## src/rtl/if_id_buffer.sv

```systemverilog
// Fetch-to-decode FIFO of {pc, instr, fault} with decoded fields; optional IF_ID_PERF_CNT_EN adds stall/bubble counters.
// Latency 1 cycle (no if_* -> id_* comb path); if_ready depends only on occupancy, a pop never frees a slot in the same cycle.
module if_id_buffer #(
   parameter int               XLEN      = 32,
   parameter int               DEPTH     = 2,
   parameter logic [31:0]      NOP_INSTR = 32'h0000_0013
) (
   input  logic                       clk,
   input  logic                       reset,
   input  logic                       if_valid,
   output logic                       if_ready,
   input  logic [XLEN-1:0]            if_pc,
   input  logic [31:0]                if_instr,
   input  logic                       if_fault,
   input  logic                       flush,
   output logic                       id_valid,
   input  logic                       id_ready,
   output logic [XLEN-1:0]            id_pc,
   output logic [XLEN-1:0]            id_pc_plus4,
   output logic [31:0]                id_instr,
   output logic [6:0]                 id_opcode,
   output logic [4:0]                 id_rd,
   output logic [2:0]                 id_funct3,
   output logic [4:0]                 id_rs1,
   output logic [4:0]                 id_rs2,
   output logic [6:0]                 id_funct7,
   output logic                       id_fault,
   output logic [$clog2(DEPTH):0]     occupancy
`ifdef IF_ID_PERF_CNT_EN
   ,
   output logic [31:0]                stall_cycles,
   output logic [31:0]                bubble_cycles
`endif
);

   localparam int PW = $clog2(DEPTH);
   localparam int CW = PW + 1;
   localparam logic [CW-1:0] FULL_CNT = CW'(DEPTH);

   logic [XLEN-1:0] pc_mem_q    [DEPTH];
   logic [XLEN-1:0] pc_mem_d    [DEPTH];
   logic [31:0]     instr_mem_q [DEPTH];
   logic [31:0]     instr_mem_d [DEPTH];
   logic            fault_mem_q [DEPTH];
   logic            fault_mem_d [DEPTH];

   logic [PW-1:0]   wr_ptr_q, wr_ptr_d;
   logic [PW-1:0]   rd_ptr_q, rd_ptr_d;
   logic [CW-1:0]   count_q, count_d;
   logic [XLEN-1:0] last_pc_q, last_pc_d;
   logic            push, pop;

   assign if_ready = (count_q != FULL_CNT);
   assign id_valid = (count_q != '0);
   assign push     = if_valid && if_ready;
   assign pop      = id_valid && id_ready;

   always_comb begin
      pc_mem_d    = pc_mem_q;
      instr_mem_d = instr_mem_q;
      fault_mem_d = fault_mem_q;
      wr_ptr_d    = wr_ptr_q;
      rd_ptr_d    = rd_ptr_q;
      count_d     = count_q;
      // id_pc keeps showing the last head once the buffer drains
      last_pc_d   = id_valid ? pc_mem_q[rd_ptr_q] : last_pc_q;
      if (flush) begin
         wr_ptr_d = '0;
         rd_ptr_d = '0;
         count_d  = '0;
      end else begin
         if (push) begin
            pc_mem_d[wr_ptr_q]    = if_pc;
            instr_mem_d[wr_ptr_q] = if_instr;
            fault_mem_d[wr_ptr_q] = if_fault;
            wr_ptr_d              = wr_ptr_q + PW'(1);
         end
         if (pop) begin
            rd_ptr_d = rd_ptr_q + PW'(1);
         end
         count_d = count_q + CW'(push) - CW'(pop);
      end
   end

   always_ff @(posedge clk) begin
      if (reset) begin
         wr_ptr_q  <= '0;
         rd_ptr_q  <= '0;
         count_q   <= '0;
         last_pc_q <= '0;
      end else begin
         wr_ptr_q  <= wr_ptr_d;
         rd_ptr_q  <= rd_ptr_d;
         count_q   <= count_d;
         last_pc_q <= last_pc_d;
      end
   end

   always_ff @(posedge clk) begin
      pc_mem_q    <= pc_mem_d;
      instr_mem_q <= instr_mem_d;
      fault_mem_q <= fault_mem_d;
   end

   assign id_pc       = id_valid ? pc_mem_q[rd_ptr_q] : last_pc_q;
   assign id_pc_plus4 = id_pc + XLEN'(4);
   assign id_instr    = id_valid ? instr_mem_q[rd_ptr_q] : NOP_INSTR;
   assign id_fault    = id_valid && fault_mem_q[rd_ptr_q];
   assign id_opcode   = id_instr[6:0];
   assign id_rd       = id_instr[11:7];
   assign id_funct3   = id_instr[14:12];
   assign id_rs1      = id_instr[19:15];
   assign id_rs2      = id_instr[24:20];
   assign id_funct7   = id_instr[31:25];
   assign occupancy   = count_q;

`ifdef IF_ID_PERF_CNT_EN
   logic [31:0] stall_q, stall_d;
   logic [31:0] bubble_q, bubble_d;

   always_comb begin
      stall_d  = stall_q;
      bubble_d = bubble_q;
      if (id_valid && !id_ready && (stall_q != 32'hFFFF_FFFF)) begin
         stall_d = stall_q + 32'd1;
      end
      if (!id_valid && id_ready && !flush && (bubble_q != 32'hFFFF_FFFF)) begin
         bubble_d = bubble_q + 32'd1;
      end
   end

   always_ff @(posedge clk) begin
      if (reset) begin
         stall_q  <= '0;
         bubble_q <= '0;
      end else begin
         stall_q  <= stall_d;
         bubble_q <= bubble_d;
      end
   end

   assign stall_cycles  = stall_q;
   assign bubble_cycles = bubble_q;
`endif

endmodule
```

## config.mk

```make
export PLATFORM = asap7
export DESIGN_NAME = if_id_buffer
export DESIGN_NICKNAME = d
export VERILOG_FILES = /design/src/rtl/if_id_buffer.sv
export SDC_FILE = /design/constraint.sdc
export NUM_CORES = 1
export LEC_CHECK = 0
export ABC_AREA = 0
export ABC_CLOCK_PERIOD_IN_PS = 600
export BUFFER_PORTS_ARGS = -buffer_cell BUFx2_ASAP7_75t_R
export CAP_MARGIN = 20
export CORE_ASPECT_RATIO = 1.75
export CORE_UTILIZATION = 50
export CORNER = WC
export CTS_CLUSTER_DIAMETER = 20
export DETAILED_ROUTE_END_ITERATION = 7
export GPL_TIMING_DRIVEN = 0
export PLACE_DENSITY = 0.78
export SYNTH_ARGS = -nofsm -noshare
export SYNTH_HDL_FRONTEND = slang
export SYNTH_SLANG_ARGS = --single-unit
```

## constraint.sdc

```tcl
# times in ps, capacitances in fF
create_clock -name clk -period 600 [get_ports clk]
set_clock_uncertainty 20 [all_clocks]
set_input_delay 90 -clock clk [delete_from_list [all_inputs] [get_ports clk]]
set_output_delay 90 -clock clk [all_outputs]
set_load 5 [all_outputs]
```

Yosys cells after proc, flatten, opt, wreduce, memory -nomap -nowiden

Index checks and enable logic that the tools add are counted.

Register bits after elaboration: 166
Bits of input ports: 70
Output and inout port bits: 133
Word-level logic and storage cells: 47

$add $sub $neg: 5
Magnitude comparators: 3
Eq/ne operators: 1
Mux-type cells: 18
Bitwise gates (word level): 3
Reduce and logical (&&, ||, !) cells: 7

Operator list:

| cell                    | number |
|---|---|
| $mux W32                | 9 |
| $bwmux W64              | 2 |
| $add A32 B3 Y32 const B | 1 |
| $demux W32 S1           | 1 |
| $ge A2 B2 Y1 const B    | 2 |
| $logic_and A1 B1 Y1     | 4 |
| $mux W1                 | 4 |
| $not A1 Y2              | 2 |
| $add A1 B1 Y1 const B   | 2 |
| $add A2 B1 Y2           | 1 |
| $bwmux W2               | 1 |
| $lt A2 B1 Y1 const B    | 1 |
| $ne A2 B2 Y1 const B    | 1 |
| $reduce_and A2 Y1       | 1 |
| $reduce_bool A2 Y1      | 1 |
| $reduce_or A2 Y1        | 1 |
| $sub A2 B1 Y2           | 1 |
| $demux W1 S1            | 1 |
| $not A1 Y1              | 1 |

Logic depth before layout (Yosys ltp)

Gate-level depths: netlist (run 1).

Word-level depth: 6
Gate-level depth with buffers: 10
Mapped depth without buffers: 8

Worst setup path after synthesis (run 1)

Ideal clock, no wire load.

Path kind: register -> output
Start point: register rd_ptr_q
End point: output port id_pc_plus4[20]
Arrival: 558.8 ps
Data required time: 490.0 ps
Setup slack: -68.8 ps
Stages on the path, launching flop included: 10
Path buffers: 2
Path through: DFFHQNx1 -> BUFx3 -> AND2x2 -> AO221x1 -> OAI21x1 -> AND5x1 -> AND4x2 -> BUFx6f -> AND3x1 -> XNOR2x2

Word-level cells in the longest chain between the ends: 6

RTL lines:

| element                                      | RTL line | RTL |
|---|---|---|
| from (decl)                                  | 48       | `logic [PW-1:0] rd_ptr_q, rd_ptr_d;` |
| from (signal assigned)                       | 93       | `rd_ptr_q <= rd_ptr_d;` |
| $not A1 Y2 (not written as such)             | 105      | `assign id_pc = id_valid ? pc_mem_q[rd_ptr_q] : last_pc_q;` |
| $mux W32 (not written as such) (3 in series) | 105      |  |
| $mux W32                                     | 105      |  |
| net id_pc[16]                                | 18       | `output logic [XLEN-1:0] id_pc,` |
| $add A32 B3 Y32                              | 106      | `assign id_pc_plus4 = id_pc + XLEN'(4);` |
| to (decl)                                    | 19       | `output logic [XLEN-1:0] id_pc_plus4,` |

The timed path passes the listed nets, and every way through them passes these cells. The select of a mux whose other input is x is not followed.

Final worst setup path (run 1)

Start point: register count_q[0] (netlist: occupancy[0])
End point: output port id_pc_plus4[20]

Word-level cells in the longest chain between the ends: 3

RTL lines:

| element                | RTL line | RTL |
|---|---|---|
| from (decl)            | 49       | `logic [CW-1:0] count_q, count_d;` |
| from (signal assigned) | 94       | `count_q <= count_d;` |
| $reduce_bool A2 Y1     | 54       | `assign id_valid = (count_q != '0);` |
| $mux W32               | 105      |  |
| $add A32 B3 Y32        | 106      |  |

No other way between the ends.

==> results of run 1 <==
## cell families after synthesis
| group | share of synthesized area |
|---|---|
| flops | 0.417 |
| compound gates | 0.213 |
| xor+xnor | 0.0294 |
| simple gates | 0.239 |
| buf+inv | 0.101 |
## cell usage in the layout (no fill, tap or decap), drive strengths merged, types with 13 or more instances in the layout
cell type / count
AND2: 73
NAND2: 50
XNOR2: 14
AO21: 141
OAI21: 15
BUF: 539
DFFHQN: 166
OA211: 33
AO221: 30
OR2: 16
NOR2: 142
AND3: 13
INV: 56
## worst paths after layout
path                          end  slack (ps)          from
hold reg to reg      pc_mem_q[52]          85  pc_mem_q[52]
hold / removal           wr_ptr_q           9      if_valid
setup / recovery  id_pc_plus4[20]        -203  occupancy[0]
setup reg to reg  instr_mem_q[28]          23  occupancy[1]
## what timing repair did
action	4_1_cts	5_1_grt
setup buffers	34	11
endpoints found under the setup margin	127	117
resized for setup	232	50
gates cloned	3	0
pin swaps	19	15
hold endpoints to repair	134	68
hold buffers	102	35
## sequential cells by signal, summed over array words and instances (netlist names)
signal,flops
instr_mem_q,64
pc_mem_q,64
last_pc_q,32
fault_mem_q,2
occupancy,2
rd_ptr_q,1
wr_ptr_q,1
## per-stage QoR
stage / total power, W / hold WS (ps) / utilization / std cells / setup slack, ps
after floorplan: 0.000533 / 80.2 / - / 916 / -66.2
after global placement: 0.000569 / 82.7 / 0.592 / 1266 / -134
after detailed placement: 0.000571 / 83.5 / 0.592 / 1266 / -138
after CTS: 0.000844 / 0.0160 / 0.690 / 1435 / -205
after global routing: 0.000874 / 0.0840 / 0.712 / 1481 / -223
final: 0.000852 / 8.62 / 0.712 / 1481 / -203
## tightest hold or removal path, stage by stage
cell and delay [ps]:
BUFx2 31, AOI21x1 18, OA21x2 36
## per-layer routing
layer / vias to the layer above / wire [µm]
M1: 3771 / -
M2: 4865 / 891
M3: 487 / 1610
M4: 126 / 239
M5: 0 / 130
M6: 0 / 0
M7: - / 0
## area by class of cell
cell class,count,area (µm²),area share
Inverter,54,2.48,0.0152
Buffer,123,11.2,0.0689
Clock inverter,2,0.146,0.000895
Sequential cell,166,48.4,0.297
Timing Repair Buffer,387,33.0,0.203
Multi-Input combinational cell,572,57.4,0.352
Tap cell,148,4.32,0.0265
Clock buffer,29,5.89,0.0362
## power groups by stage
stage	logic [W]	registers [W]	clock network, W
finish	0.000227	0.000370	0.000254
global route	0.000237	0.000373	0.000265
CTS	0.000218	0.000370	0.000256
detailed placement	0.000193	0.000378	0
global placement	0.000192	0.000377	0
floorplan	0.000158	0.000375	0
==> impl_metrics.env, run 1 <==
export IMPL_status="complete, but fails checks"
export IMPL_violations="negative setup slack"
export IMPL_cp_start_kind="flip-flop"
export IMPL_crit_fanout=6
export IMPL_grt_busiest_layer="M3"
export IMPL_rsz0062_at_grt="true"
export IMPL_power_frac_seq=0.435
export IMPL_synth_seq_area_share=0.417
export IMPL_first_iter_violations=140
export IMPL_grt_max_degree=17
export IMPL_syn_nets=986
export IMPL_period_needed_ps=803
export IMPL_grtUsagem2=0.200
export IMPL_dp_final_hpwl_um=2030
export IMPL_grt_m4_usage=0.0390
export IMPL_slowest_delay_ps=106
export IMPL_n_antenna_cell=0
export IMPL_drv_cap=0
export IMPL_grt_overflow_total=0
export IMPL_hold_path_class="in2reg"
export IMPL_yosys_area_top_type="DFFHQNx1"
export IMPL_worstSetupPathType="reg2out"
export IMPL_viasPerCell=6.25
export IMPL_fmax_mhz=1250
export IMPL_worstPathArrival_ps=693
export IMPL_core_um2=229
export IMPL_crit_family="simple AND/OR/NAND/NOR gates"
export IMPL_synthFlopType="DFFHQNx1"
export IMPL_syn_area_um2=116
export IMPL_postPlaceCellArea_um2=135
export IMPL_crit_cells=11
export IMPL_first_global_vias=9022
export IMPL_powerDensity_nw_per_um2=5230
export IMPL_root_buffer="BUFx4"
export IMPL_ios=203
export IMPL_fin_crit_sh=1.34
export IMPL_firstDrtPassIters=4
export IMPL_area_delta_synth_final_pct=40.4
export IMPL_die_height_um=22.1
export IMPL_cpMostUsedCell="BUFx6f"
export IMPL_cts_sinks=166
export IMPL_critical_path_cell_chain="AND2x4 > INVx4 > BUFx6f > OR2x2 > AOI22x1 > AND5x2 > AND4x2 > BUFx6f > AND3x1 > XNOR2x2 > BUFx6f"
export IMPL_fin_tns_setup_ps=-8295
export IMPL_synthesis_instances=916
export IMPL_wl_per_cell_um=1.94
export IMPL_die_area_um2=299
export IMPL_path_buf_inv=4
export IMPL_numCtsBuffers=17
export IMPL_slew_headroom=0.681
export IMPL_vdd_drop_max_uv=1800
export IMPL_final_max_slew_viol_count=0
export IMPL_max_slew_worst_pin_slew_ps=102
export IMPL_synthMostInstantiatedCell="DFFHQNx1"
export IMPL_start_util=0.507
export IMPL_vias=9249
export IMPL_grt_usage=0.115
export IMPL_r2r_cells=9
export IMPL_rows=74
export IMPL_leakagePower_nw=2470
export IMPL_cts_buffer_depth=2
export IMPL_cts_tree="built"
export IMPL_synth_distinct_cells=33
export IMPL_synth_area_leaders="DFFHQNx1, NOR2x1, AO21x1"
export IMPL_worstHoldPathCells=3
export IMPL_crit_slowest_cell="DFFHQNx2"
export IMPL_syn_area_per_cell_um2=0.127
export IMPL_grt_pass1_wl_um=4300
export IMPL_cts_htree_levels=4
export IMPL_nFillCells=1076
export IMPL_wirelength_um=2870
export IMPL_layout_drive_gt1_share=0.536
export IMPL_port_buffers=202
export IMPL_final_area_um2=163
export IMPL_async_flop_share=0
export IMPL_yosysWarnings=1
export IMPL_setup_slack_ps=-203
export IMPL_combPwrFrac=0.267
export IMPL_hold_viol_final=0
export IMPL_final_antenna_net_count=0
export IMPL_drc=0
export IMPL_clk_pin_slew_ps=24
export IMPL_intPower_w=0.000622
export IMPL_place_congestion=0.540
export IMPL_grt_util_m3=0.268
export IMPL_required_ps=490
export IMPL_synth_top_area_frac=0.417
export IMPL_power_switching_w=0.000227
export IMPL_p_sw_frac=0.266
export IMPL_synth_top_cells_by_count="DFFHQNx1, NOR2x1, AO21x1"
export IMPL_clk_latency_ps=127
export IMPL_end_kind="output pin"
export IMPL_final_nets=1391
export IMPL_ys_seq_elements=166
export IMPL_die_x_um=13.5
export IMPL_p_clk_frac=0.299
export IMPL_setup_viol=103
No activity file was read; power rests on OpenSTA's default activity.
==> run 2, diff against run 1 <==
--- a/config.mk
+++ b/config.mk
@@ -6,7 +6,6 @@
 export NUM_CORES = 1
 export LEC_CHECK = 0
 export ABC_AREA = 0
-export ABC_CLOCK_PERIOD_IN_PS = 600
 export BUFFER_PORTS_ARGS = -buffer_cell BUFx2_ASAP7_75t_R
 export CAP_MARGIN = 20
 export CORE_ASPECT_RATIO = 1.75
==> constraint.sdc (replaced) <==
# times in ps, capacitances in fF
create_clock -name clk -period 600 [get_ports clk]
set_clock_uncertainty 20 [all_clocks]
set_input_delay 30 -clock clk [delete_from_list [all_inputs] [get_ports clk]]
set_output_delay 30 -clock clk [all_outputs]
set_load 5 [all_outputs]
==> impl_metrics.env, run 2 (synthesis results as in run 1) <==
export IMPL_status="complete, but fails checks"
export IMPL_violations="negative setup slack"
export IMPL_final_antenna_net_count=0
export IMPL_wl_per_cell_um=2.03
export IMPL_viasPerCell=6.39
export IMPL_hold_path_class="in2reg"
export IMPL_required_ps=550
export IMPL_core_um2=229
export IMPL_vdd_drop_max_uv=1890
export IMPL_wl_m4_um=301
export IMPL_grt_usage=0.127
export IMPL_rsz0062_at_grt="true"
export IMPL_drt_m2_wl_um=1000
export IMPL_crit_slowest_cell="DFFHQNx1"
export IMPL_first_global_vias=9986
export IMPL_fmax_mhz=1320
export IMPL_cp_start_kind="flip-flop"
export IMPL_hold_viol_final=0
export IMPL_first_iter_violations=173
export IMPL_drc=0
export IMPL_power_switching_w=0.000249
export IMPL_place_congestion=0.551
export IMPL_period_needed_ps=755
export IMPL_die_area_um2=299
export IMPL_intPower_w=0.000611
export IMPL_path_buf_inv=4
export IMPL_finalPower_w=0.000863
export IMPL_crit_fanout=8
export IMPL_powerDensity_nw_per_um2=4920
export IMPL_ios=203
export IMPL_die_x_um=13.5
export IMPL_max_slew_worst_pin_slew_ps=105
export IMPL_grt_pass1_wl_um=4750
export IMPL_worstPathArrival_ps=705
export IMPL_dp_final_hpwl_um=2030
export IMPL_slowest_delay_ps=81
export IMPL_end_kind="output pin"
export IMPL_critical_path_cell_chain="BUFx6f > BUFx12f > AND2x4 > AO221x1 > AOI22x1 > AND5x1 > AND4x2 > BUFx6f > AND3x1 > XNOR2x2 > BUFx6f"
export IMPL_top_regs="instr_mem_q x64, pc_mem_q x64, last_pc_q x32"
export IMPL_cts_sinks=166
export IMPL_numCtsBuffers=17
export IMPL_clk_pin_slew_ps=25
export IMPL_p_clk_frac=0.276
export IMPL_cts_tree="built"
export IMPL_power_frac_seq=0.430
export IMPL_port_buffers=202
export IMPL_cpMostUsedCell="BUFx6f"
export IMPL_p_sw_frac=0.289
export IMPL_root_buffer="BUFx4"
export IMPL_combPwrFrac=0.293
export IMPL_setup_slack_ps=-155
export IMPL_dr_max_layer_used="M5"
export IMPL_crit_family="simple AND/OR/NAND/NOR gates"
export IMPL_setup_viol=92
export IMPL_worstSetupPathType="reg2out"
export IMPL_dp_slack_ps=-86.4
export IMPL_area_delta_synth_final_pct=51.3
export IMPL_slew_headroom=0.672
export IMPL_final_max_slew_viol_count=0
export IMPL_wirelength_um=3320
export IMPL_clk_latency_ps=133
export IMPL_n_antenna_cell=0
export IMPL_leakagePower_nw=2710
export IMPL_fin_crit_sh=1.26
export IMPL_final_common_cell="BUFx2"
export IMPL_final_cell_mix="BUFx2, DFFHQNx1, NOR2x1"
export IMPL_cts_htree_levels=4
export IMPL_wl_m3_um=1870
export IMPL_regArea_um2=48.4
export IMPL_start_util=0.507
export IMPL_nFillCells=953
export IMPL_multiInputGateArea_um2=56.8
export IMPL_cts_buffer_depth=2
export IMPL_drv_cap=0
export IMPL_rows=74
export IMPL_vias=10424
export IMPL_layout_drive_gt1_share=0.580
export IMPL_grt_overflow_total=0
export IMPL_die_height_um=22.1
export IMPL_final_nets=1540
export IMPL_grt_max_degree=17
export IMPL_firstDrtPassIters=4
run 2: cell count changes in the layout (fill, tap and decap cells not counted), sizes merged:
| cell | before | now |
|---|---|---|
| CKINVDC | 0 | 1 |
| BUF | 539 | 680 |
| INV | 56 | 64 |
run 2: metrics by stage:
stage	TNS, ps	hold slack (ps)	std cells	instance area, µm²	utilization
6_report	-4859	1.08	1631	175	0.767
5_1_grt	-6851	-2.56	1631	175	0.767
4_1_cts	-4397	-86.2	1594	166	0.726
3_3_place_gp	-1728	50.2	1266	135	0.590
3_5_place_dp	-1721	50.5	1266	135	0.590
2_1_floorplan	-15.6	22.7	916	116	-
run 2: layout make-up:
cell class / count / share of cell area
plain buffers: 107 / 0.0606
clock buffers: 21 / 0.0258
clock inverters: 11 / 0.00707
inverters: 54 / 0.0142
multi-input cells: 572 / 0.324
flip-flops and latches: 166 / 0.276
well taps: 148 / 0.0246
repair buffers: 552 / 0.268
run 2: repair_timing:
item / CTS / global route
setup buffers: 28 / 18
resized for setup: 126 / 228
hold buffers: 266 / 33
hold endpoints to repair: 166 / 48
cloned: 3 / 2
pin swaps: 17 / 23
endpoints found under the setup margin: 106 / 191
run 2: power by group through the flow:
stage / clock [W] / combinational [W] / sequential, W
after floorplan: 0 / 0.000157 / 0.000375
after global placement: 0 / 0.000191 / 0.000377
after detailed placement: 0 / 0.000193 / 0.000378
after CTS: 0.000238 / 0.000231 / 0.000370
after global routing: 0.000248 / 0.000263 / 0.000373
final: 0.000238 / 0.000253 / 0.000371
run 2: final timing paths:
| check | start | endpoint | slack (ps) | depth (start not counted) |
|---|---|---|---|---|
| max | rd_ptr_q | id_pc_plus4[20] | -155 | 11 |
| min | flush | wr_ptr_q | 1 | 6 |
| max reg2reg | occupancy[1] | instr_mem_q[44] | 19 | 9 |
| min reg2reg | pc_mem_q[52] | pc_mem_q[52] | 84 | 2 |
run 2: metal layers:
metal	GRT usage	vias to the layer above
M7	0	-
M6	0	0
M5	0.0422	0
M4	0.0428	145
M3	0.305	689
M2	0.219	5523
M1	-	4067
run 2: worst reg2reg max path, delay by kind of cell (launching register included):
kind / cells / stage delay [ps]
flip-flops: 1 / 104
AND/OR/NAND/NOR: 3 / 138
AO/OA/AOI/OAI: 1 / 40
buffers and inverters: 5 / 271
==> run 3, diff against run 2 <==
--- a/config.mk
+++ b/config.mk
@@ -11,6 +11,7 @@
 export CORE_ASPECT_RATIO = 1.75
 export CORE_UTILIZATION = 50
 export CORNER = WC
+export CTS_BUF_LIST = BUFx8_ASAP7_75t_R BUFx16f_ASAP7_75t_R
 export CTS_CLUSTER_DIAMETER = 20
 export DETAILED_ROUTE_END_ITERATION = 7
 export GPL_TIMING_DRIVEN = 0
==> impl_metrics.env, run 3 (synthesis results as in run 1) <==
export IMPL_finalPower_w=0.000895
export IMPL_powerDensity_nw_per_um2=5370
export IMPL_cts_tree="built"
export IMPL_grt_pass1_wl_um=4680
export IMPL_setup_viol=45
export IMPL_port_buffers=202
export IMPL_cpMostUsedCell="BUFx6f"
export IMPL_slew_headroom=0.674
export IMPL_p_sw_frac=0.281
export IMPL_rows=74
export IMPL_cts_htree_levels=4
export IMPL_grt_max_degree=17
export IMPL_final_max_slew_viol_count=0
export IMPL_crit_fanout=8
export IMPL_vias=9796
export IMPL_root_buffer="BUFx8"
export IMPL_worstSetupPathType="reg2out"
export IMPL_critical_path_cell_chain="BUFx6f > BUFx12f > AND2x4 > AO221x1 > AOI22x1 > AND5x1 > AND4x2 > BUFx6f > AND3x1 > XNOR2x2 > BUFx6f"
export IMPL_clk_pin_slew_ps=20
export IMPL_top_regs="instr_mem_q x64, pc_mem_q x64, last_pc_q x32"
export IMPL_fin_tns_setup_ps=-2693
export IMPL_die_height_um=22.1
export IMPL_start_util=0.507
export IMPL_wl_per_cell_um=1.94
export IMPL_layout_drive_gt1_share=0.557
export IMPL_viasPerCell=6.25
export IMPL_dp_final_hpwl_um=2030
export IMPL_firstDrtPassIters=4
export IMPL_clk_latency_ps=116
export IMPL_power_frac_seq=0.415
export IMPL_final_common_cell="BUFx2"
export IMPL_end_kind="output pin"
export IMPL_period_needed_ps=738
export IMPL_status="complete, but fails checks"
export IMPL_final_antenna_net_count=0
export IMPL_final_cell_mix="BUFx2, DFFHQNx1, NOR2x1"
export IMPL_max_slew_worst_pin_slew_ps=104
export IMPL_cp_start_kind="flip-flop"
export IMPL_fmax_mhz=1360
export IMPL_final_nets=1476
export IMPL_first_global_vias=9884
export IMPL_p_clk_frac=0.324
export IMPL_rsz0062_at_grt="true"
export IMPL_vdd_drop_max_uv=1980
export IMPL_crit_slowest_cell="DFFHQNx1"
export IMPL_die_x_um=13.5
export IMPL_first_iter_violations=189
export IMPL_setup_slack_ps=-138
export IMPL_hold_path_class="in2reg"
export IMPL_hold_viol_final=0
export IMPL_intPower_w=0.000641
export IMPL_required_ps=550
export IMPL_postPlaceCellArea_um2=135
export IMPL_leakagePower_nw=2420
export IMPL_core_um2=229
export IMPL_final_area_um2=167
export IMPL_ios=203
export IMPL_worstHoldPathCells=5
export IMPL_drv_cap=0
export IMPL_power_switching_w=0.000251
export IMPL_worstPathArrival_ps=688
export IMPL_die_area_um2=299
export IMPL_n_antenna_cell=0
export IMPL_numCtsBuffers=17
export IMPL_combPwrFrac=0.261
export IMPL_place_congestion=0.551
export IMPL_grt_overflow_total=0
export IMPL_grt_usage=0.125
export IMPL_cts_buffer_depth=2
export IMPL_violations="negative setup slack"
export IMPL_area_delta_synth_final_pct=43.8
export IMPL_slowest_delay_ps=79
export IMPL_cts_sinks=166
export IMPL_drc=0
export IMPL_wirelength_um=3050
export IMPL_r2r_cells=9
export IMPL_fin_crit_sh=1.23
==> run 3: cell type report <==
| type | instances | area [µm²] |
|---|---|---|
| Multi-Input combinational cell | 572 | 56.6 |
| Clock inverter | 13 | 1.34 |
| Tap cell | 148 | 4.32 |
| Clock buffer | 19 | 5.95 |
| Sequential cell | 166 | 48.4 |
| Fill cell | 1065 | 62.0 |
| Timing Repair Buffer | 472 | 36.3 |
| Buffer | 123 | 11.4 |
| Inverter | 54 | 2.46 |
==> run 3: power by group through the flow <==
stage               Sequential, W  Combinational (W)  Clock (W)
finish                   0.000371           0.000233   0.000290
global route             0.000374           0.000243   0.000300
CTS                      0.000371           0.000229   0.000292
detailed placement       0.000378           0.000193          0
global placement         0.000377           0.000191          0
floorplan                0.000375           0.000157          0
==> run 3: worst paths after layout <==
path                     start               to  slack (ps)
hold reg to reg   pc_mem_q[52]     pc_mem_q[52]          84
setup reg to reg  occupancy[1]     pc_mem_q[48]          25
setup / recovery      rd_ptr_q  id_pc_plus4[20]        -138
hold / removal        id_ready     occupancy[1]           5
==> run 3: per-layer routing <==
| metal | vias to the layer above | track usage | routed length (µm) |
|---|---|---|---|
| M4 | 117 | 0.0355 | 222 |
| M2 | 5234 | 0.215 | 964 |
| M3 | 505 | 0.307 | 1740 |
| M6 | 0 | 0 | 0 |
| M5 | 0 | 0.0425 | 115 |
| M7 | - | 0 | 0 |
| M1 | 3940 | - | - |
==> run 3: repair_timing <==
item / CTS / global route
pin swaps: 21 / 15
endpoints found under the setup margin: 102 / 170
endpoints found under the hold margin: 146 / 0
cloned: 3 / 0
resized for setup: 144 / 32
hold buffers: 232 / 0
setup buffers: 27 / 8
==> run 3: metrics by stage <==
stage,cells,hold slack [ps],setup slack (ps),util
floorplan,916,22.7,-6.18,-
global placement,1266,50.2,-86.0,0.590
detailed placement,1266,50.5,-86.4,0.590
CTS,1559,0.323,-128,0.723
global route,1567,1.10,-153,0.729
finish,1567,4.60,-138,0.729
==> run 3: critical path, delay by kind of cell, from the launching register on <==
family / cells / cell delay, ps
AND/OR/NAND/NOR: 4 / 207
buffers and inverters: 4 / 137
AO/OA/AOI/OAI: 2 / 89
flip-flops: 1 / 79
XOR/XNOR: 1 / 57
